--- config.mk ---
export PLATFORM = ihp-sg13g2
export DESIGN_NAME = gsim_row_prefetch
export DESIGN_NICKNAME = d
export VERILOG_FILES = /design/src/rtl/gsim_row_prefetch.sv
export SDC_FILE = /design/constraint.sdc
export NUM_CORES = 2
export LEC_CHECK = 0
export ABC_AREA = 1
export BUFFER_PORTS_ARGS = -buffer_cell sg13g2_buf_4
export CAP_MARGIN = 20
export CORE_MARGIN = 24
export CORE_UTILIZATION = 58
export DETAILED_ROUTE_END_ITERATION = 8
export HOLD_SLACK_MARGIN = 0.15
export PLACE_DENSITY_LB_ADDON = 0.1
export RECOVER_POWER = 100
export SLEW_MARGIN = 10
export SYNTH_ARGS = -nofsm -noshare
export SYNTH_HDL_FRONTEND = slang
export SYNTH_SLANG_ARGS = --single-unit
--- constraint.sdc ---
create_clock -name i_clk -period 22.2 [get_ports i_clk]
set_input_delay 1.11 -clock i_clk [delete_from_list [all_inputs] [get_ports i_clk]]
set_output_delay 1.11 -clock i_clk [all_outputs]
set_load 0.03 [all_outputs]
--- src/rtl/gsim_row_prefetch.sv ---
// gsim_row_prefetch: burst row-read front-end for the GSIM solver.
// Issues a credit-limited burst of row reads and returns rows in address
// order through a small FIFO on a valid/ready handshake.
// Optional feature macro: GSIM_ROW_FWD_EN (forward a return straight to the
// output when the FIFO is empty).
module gsim_row_prefetch #(
  parameter int unsigned DEPTH = 4,
  parameter int unsigned AW    = 10,
  parameter int unsigned DW    = 256
) (
  input  logic          i_clk,
  input  logic          i_reset,
  input  logic          i_start,
  input  logic [AW-1:0] i_base_addr,
  input  logic [4:0]    i_len,
  output logic          o_busy,
  output logic          o_done,
  output logic          o_err,
  output logic          o_mem_rreq,
  output logic [AW-1:0] o_mem_addr,
  input  logic          i_mem_rrdy,
  input  logic [DW-1:0] i_mem_dout,
  input  logic          i_mem_dout_vld,
  output logic          o_row_vld,
  output logic [DW-1:0] o_row_data,
  output logic [4:0]    o_row_idx,
  output logic          o_row_last,
  input  logic          i_row_rdy
);

  localparam int unsigned LW = 5;
  localparam int unsigned PW = (DEPTH > 1) ? $clog2(DEPTH) : 1;
  localparam int unsigned CW = PW + 1;

  typedef enum logic [1:0] {S_IDLE, S_FETCH, S_DRAIN} state_t;

  state_t          state_q, state_d;
  logic [AW-1:0]   base_q;
  logic [LW-1:0]   len_q, issued_q, ret_q;
  logic [CW-1:0]   occ_q, outst_q;
  logic [PW-1:0]   wr_ptr_q, rd_ptr_q;
  logic            done_q, err_q;

  logic [DW-1:0]   mem_data_q [DEPTH];
  logic [LW-1:0]   mem_idx_q  [DEPTH];
  logic [DEPTH-1:0] mem_last_q;

  logic start_burst, zero_start, last_pop;
  logic active, credit_ok, accept;
  logic ret_ok, ret_bad, ret_last;
  logic fifo_vld, fwd, pop, fifo_pop, fifo_wr;

  // Request side: decoded from registers only, no input feeds o_mem_rreq.
  assign active     = (state_q != S_IDLE);
  assign credit_ok  = (occ_q + outst_q) < CW'(DEPTH);
  assign o_mem_rreq = (state_q == S_FETCH) && (issued_q < len_q) && credit_ok;
  assign o_mem_addr = base_q + AW'(issued_q);
  assign accept     = o_mem_rreq & i_mem_rrdy;

  // Return side: a strobe with nothing outstanding is a protocol error.
  assign ret_ok   = i_mem_dout_vld && active && (outst_q != '0);
  assign ret_bad  = i_mem_dout_vld && !ret_ok;
  assign ret_last = (ret_q == (len_q - LW'(1)));
  assign fifo_vld = (occ_q != '0);

`ifdef GSIM_ROW_FWD_EN
  assign fwd        = ret_ok & ~fifo_vld;
  assign o_row_data = fwd ? i_mem_dout : mem_data_q[rd_ptr_q];
  assign o_row_idx  = fwd ? ret_q      : mem_idx_q[rd_ptr_q];
  assign o_row_last = fwd ? ret_last   : mem_last_q[rd_ptr_q];
`else
  assign fwd        = 1'b0;
  assign o_row_data = mem_data_q[rd_ptr_q];
  assign o_row_idx  = mem_idx_q[rd_ptr_q];
  assign o_row_last = mem_last_q[rd_ptr_q];
`endif

  assign o_row_vld = fifo_vld | fwd;
  assign pop       = o_row_vld & i_row_rdy;
  assign fifo_pop  = pop & ~fwd;
  assign fifo_wr   = ret_ok & ~(fwd & pop);

  assign o_busy = active;
  assign o_done = done_q;
  assign o_err  = err_q;

  // State register.
  always_ff @(posedge i_clk or posedge i_reset) begin
    if (i_reset) state_q <= S_IDLE;
    else         state_q <= state_d;
  end

  // Next-state decode and burst control strobes.
  always_comb begin
    state_d     = state_q;
    start_burst = 1'b0;
    zero_start  = 1'b0;
    last_pop    = 1'b0;
    unique case (state_q)
      S_IDLE: begin
        if (i_start) begin
          if (i_len != '0) begin
            state_d     = S_FETCH;
            start_burst = 1'b1;
          end else begin
            zero_start = 1'b1;
          end
        end
      end
      S_FETCH: begin
        if (accept && (issued_q == (len_q - LW'(1)))) state_d = S_DRAIN;
      end
      S_DRAIN: begin
        if (pop && o_row_last) begin
          state_d  = S_IDLE;
          last_pop = 1'b1;
        end
      end
      default: state_d = S_IDLE;
    endcase
  end

  // Burst counters, FIFO pointers and status flags.
  always_ff @(posedge i_clk or posedge i_reset) begin
    if (i_reset) begin
      base_q   <= '0;
      len_q    <= '0;
      issued_q <= '0;
      ret_q    <= '0;
      outst_q  <= '0;
      occ_q    <= '0;
      wr_ptr_q <= '0;
      rd_ptr_q <= '0;
      done_q   <= 1'b0;
      err_q    <= 1'b0;
    end else begin
      done_q <= last_pop | zero_start;
      err_q  <= (start_burst ? 1'b0 : err_q) | ret_bad;
      if (start_burst) begin
        base_q   <= i_base_addr;
        len_q    <= i_len;
        issued_q <= '0;
        ret_q    <= '0;
        outst_q  <= '0;
        occ_q    <= '0;
        wr_ptr_q <= '0;
        rd_ptr_q <= '0;
      end else begin
        if (accept)   issued_q <= issued_q + LW'(1);
        if (ret_ok)   ret_q    <= ret_q + LW'(1);
        if (fifo_wr)  wr_ptr_q <= wr_ptr_q + PW'(1);
        if (fifo_pop) rd_ptr_q <= rd_ptr_q + PW'(1);
        outst_q <= outst_q + CW'(accept) - CW'(ret_ok);
        occ_q   <= occ_q + CW'(fifo_wr) - CW'(fifo_pop);
      end
    end
  end

  // FIFO storage: row data tagged with its burst index and last flag.
  always_ff @(posedge i_clk or posedge i_reset) begin
    if (i_reset) begin
      mem_data_q <= '{default: '0};
      mem_idx_q  <= '{default: '0};
      mem_last_q <= '0;
    end else if (fifo_wr) begin
      mem_data_q[wr_ptr_q] <= i_mem_dout;
      mem_idx_q[wr_ptr_q]  <= ret_q;
      mem_last_q[wr_ptr_q] <= ret_last;
    end
  end

endmodule

==> metrics.yaml <==
die:
  die_area_um2: 194600
  core-area_um2: 153100
  die_x_um: 441.1
  tap_cells: 0
  io_pins: 554
  initial_utilization_pct: 58.57
  die_h_um: 441.1
  fp-row-count: 103
sta:
  finalHoldViolCount: 0
  slew_headroom_pct: 84.86
  max_freq_mhz: 266.8
  layout_min_cycle_time_ps: 3749
  clock_skew_ps: 11.71
  whs_ps: 285.4
  drv_slew: 0
  report.final.setup_viol: 0
  drv_fanout: 1
  rsz0062_at_grt: "false"
  fin_crit_sh_pct: 16.89
  tns_ps: 0
  worst_slew_pin_slew_ps: 379.6
global_routing:
  overflow: 0
  first_global_vias: 42501
  grt_usage_pct: 12.53
  grt_pass1_wl_mm: 297.8
  grt_antenna_before_repair: 0
  grt_max_degree: 17
critical_path:
  worstReg2RegEnd: "mem_data_q[438]"
  slowest_delay_ps: 240
  crit_type: "reg2out"
  critPathArrivalTime_ps: 2640
  r2r_slack_ps: 19440
  slowest_stage: "dfrbpq_1"
  end_kind: "output port"
  startpoint_type: "register"
  worstPathRequired_ps: 21090
  cp_max_fo: 8
  r2r-start: "outst_q[1]"
  r2r_cells: 16
  crit_chain: "buf_1 > buf_1 > buf_1 > buf_1 > buf_1 > buf_1 > buf_1 > buf_1 > a21oi_1 > a22oi_1 > buf_1"
  worst_path_most_repeated_cell: "buf_1"
  critPathTopFamily: "buffers and inverters"
  crit_buf_inv: 9
final_layout:
  syn_to_final_growth_pct: 17.91
  drive_gt1_share_pct: 7.457
  final_cell_mix: "nand2_1, dfrbpq_1, o21ai_1"
  final_cell_area_um2: 105700
  nFillCells: 7145
  utilization_pct: 69.06
  num_antenna_cells: 0
  mostFrequentLayoutCell: "nand2_1"
  nets: 6774
logic_synthesis:
  synth_cell_type_count: 29
  yosys_warnings: 1
  syn_inst: 5431
  syn-cell-area_um2: 89650
  syn_nets: 5708
  avgSynthCellArea_um2: 16.51
  yosysSeqAreaShare_pct: 59.41
  ys_ff_latch: 1087
clock_tree:
  h-tree-depth: 5
  cts_resized: 0
  cts_max_path_buffers: 4
  cts_hold_buf: 0
  cts_buffers: 185
  path_clk_slew_ps: 20
  cts_setup_buffers: 0
  tritoncts: "built"
  cts_root_buf: "buf_16"
  clk_latency_ps: 400
  cts_sinks: 1087
detailed_routing:
  final_antenna_net_count: 0
  wl_per_cell_um: 29.72
  dr.pass1.iters: 5
  viasPerCell: 6.391
  vias: 41570
  wl_metal4_mm: 6.054
  drt-metal2-wl_mm: 99.90
  routed_wl_mm: 193.3
  metal3_length_mm: 87.30
  first_iter_violations: 2285
  drc_errors: 0
hold_path:
  worstHoldStart: "mem_data_q[576]"
  hold_path_end: "mem_data_q[576]"
  holdPathStages: 2
  hold_class: "reg2reg"
place:
  dp_hpwl_mm: 149.3
  io_buffers: 553
  place_area_um2: 98970
  gp_congestion: 0.5652
job:
  max-cap-violations: 0
power_and_ir_drop:
  ir_worst_vdd_mv: 2.119
  powerDensity_nw_per_um2: 80.79
  p_leak_nw: 3699
outcome:
  outcome: "finished with violations"
  violations: "max-fanout violations"
-- through the flow --
stage	setup slack [ps]	power [mW]	std cells
after floorplan	2689	6.042	5431
after global placement	18530	6.892	6310
after detailed placement	18390	6.964	6310
after CTS	18410	8.847	6504
after global routing	18150	8.958	6504
final	18450	8.540	6504
-- worst reg2reg max path, stage delays in order, from the launching register on --
cell and delay, ps:
dfrbpq_1 220, inv_1 90, nand3b_1 100, nand2_1 140, inv_1 160, nand3_1 160
buf_1 170, buf_1 170, buf_1 150, buf_1 160, buf_1 180, buf_1 210
buf_1 170, buf_1 190, buf_1 210, nand2_1 80, o21ai_1 60
-- cell type report --
| class | instances | area, µm² | area share (%) |
|---|---|---|---|
| Clock buffer | 193 | 8754 | 8.282 |
| Multi-Input combinational cell | 3602 | 30450 | 28.80 |
| Inverter | 296 | 1618 | 1.531 |
| Timing Repair Buffer | 1325 | 11630 | 11.00 |
| Clock inverter | 1 | 5.443 | 0.005150 |
| Sequential cell | 1087 | 53250 | 50.38 |
-- how the worst max path moves through the flow --
stage,from,endpoint,cells after the start
3_5_place_dp,i_reset,mem_data_q[28],12
6_report,rd_ptr_q[0],o_row_data[149],11
4_1_cts,rd_ptr_q[1],o_row_data[227],10
3_3_place_gp,i_reset,mem_data_q[28],12
2_1_floorplan,i_reset,base_q[0],1
5_1_grt,rd_ptr_q[0],o_row_data[42],11
-- per-layer routing --
metal | track usage (%) | share of wire, % | vias to the layer above
Metal1 | - | - | 21156
Metal2 | 30.55 | 52 | 19568
Metal3 | 20.34 | 45 | 842
Metal4 | 0.1836 | 3.1 | 4
Metal5 | 0 | 0.0088 | -
-- flip-flops by register name, summed over array words and instances (netlist names) --
signal      count
mem_last_q      4
mem_idx_q      20
o_err           1
wr_ptr_q        2
mem_data_q   1024
issued_q        5
base_q         10
state_q         2
rd_ptr_q        2
len_q           5
o_done          1
ret_q           5
occ_q           3
outst_q         3
-- Yosys cell counts, drive strengths merged --
master	count	area share, %
a22oi	264	3.2
nand4	3	0.036
and2	3	0.030
a21o	1	0.014
nand2b	5	0.051
inv	296	1.8
nor2b	8	0.081
xor2	10	0.16
dfrbpq	1087	59
nor2	32	0.27
and3	2	0.028
nand2	1626	13
mux2	8	0.16
buf	446	4.8
o21ai	1060	11
nor3	17	0.18
a21oi	535	5.4
nand3b	3	0.043
nand3	8	0.081
xnor2	17	0.28
-- where the power goes --
group	total (mW)	internal, mW	switching, mW
Clock	1.87	1.26	0.602
Sequential	4.17	3.87	0.298
Combinational	2.50	0.753	1.75
Total	8.54	5.89	2.65
-- kinds of logic after synthesis --
group,synth area share (%)
buffers and inverters,6.613
flip-flops,59.41
multiplexers,0.1619
XOR/XNOR,0.4372
AND/OR/NAND/NOR,14.02
AO/OA/AOI/OAI,19.36
(Power assumes the default switching activity.)
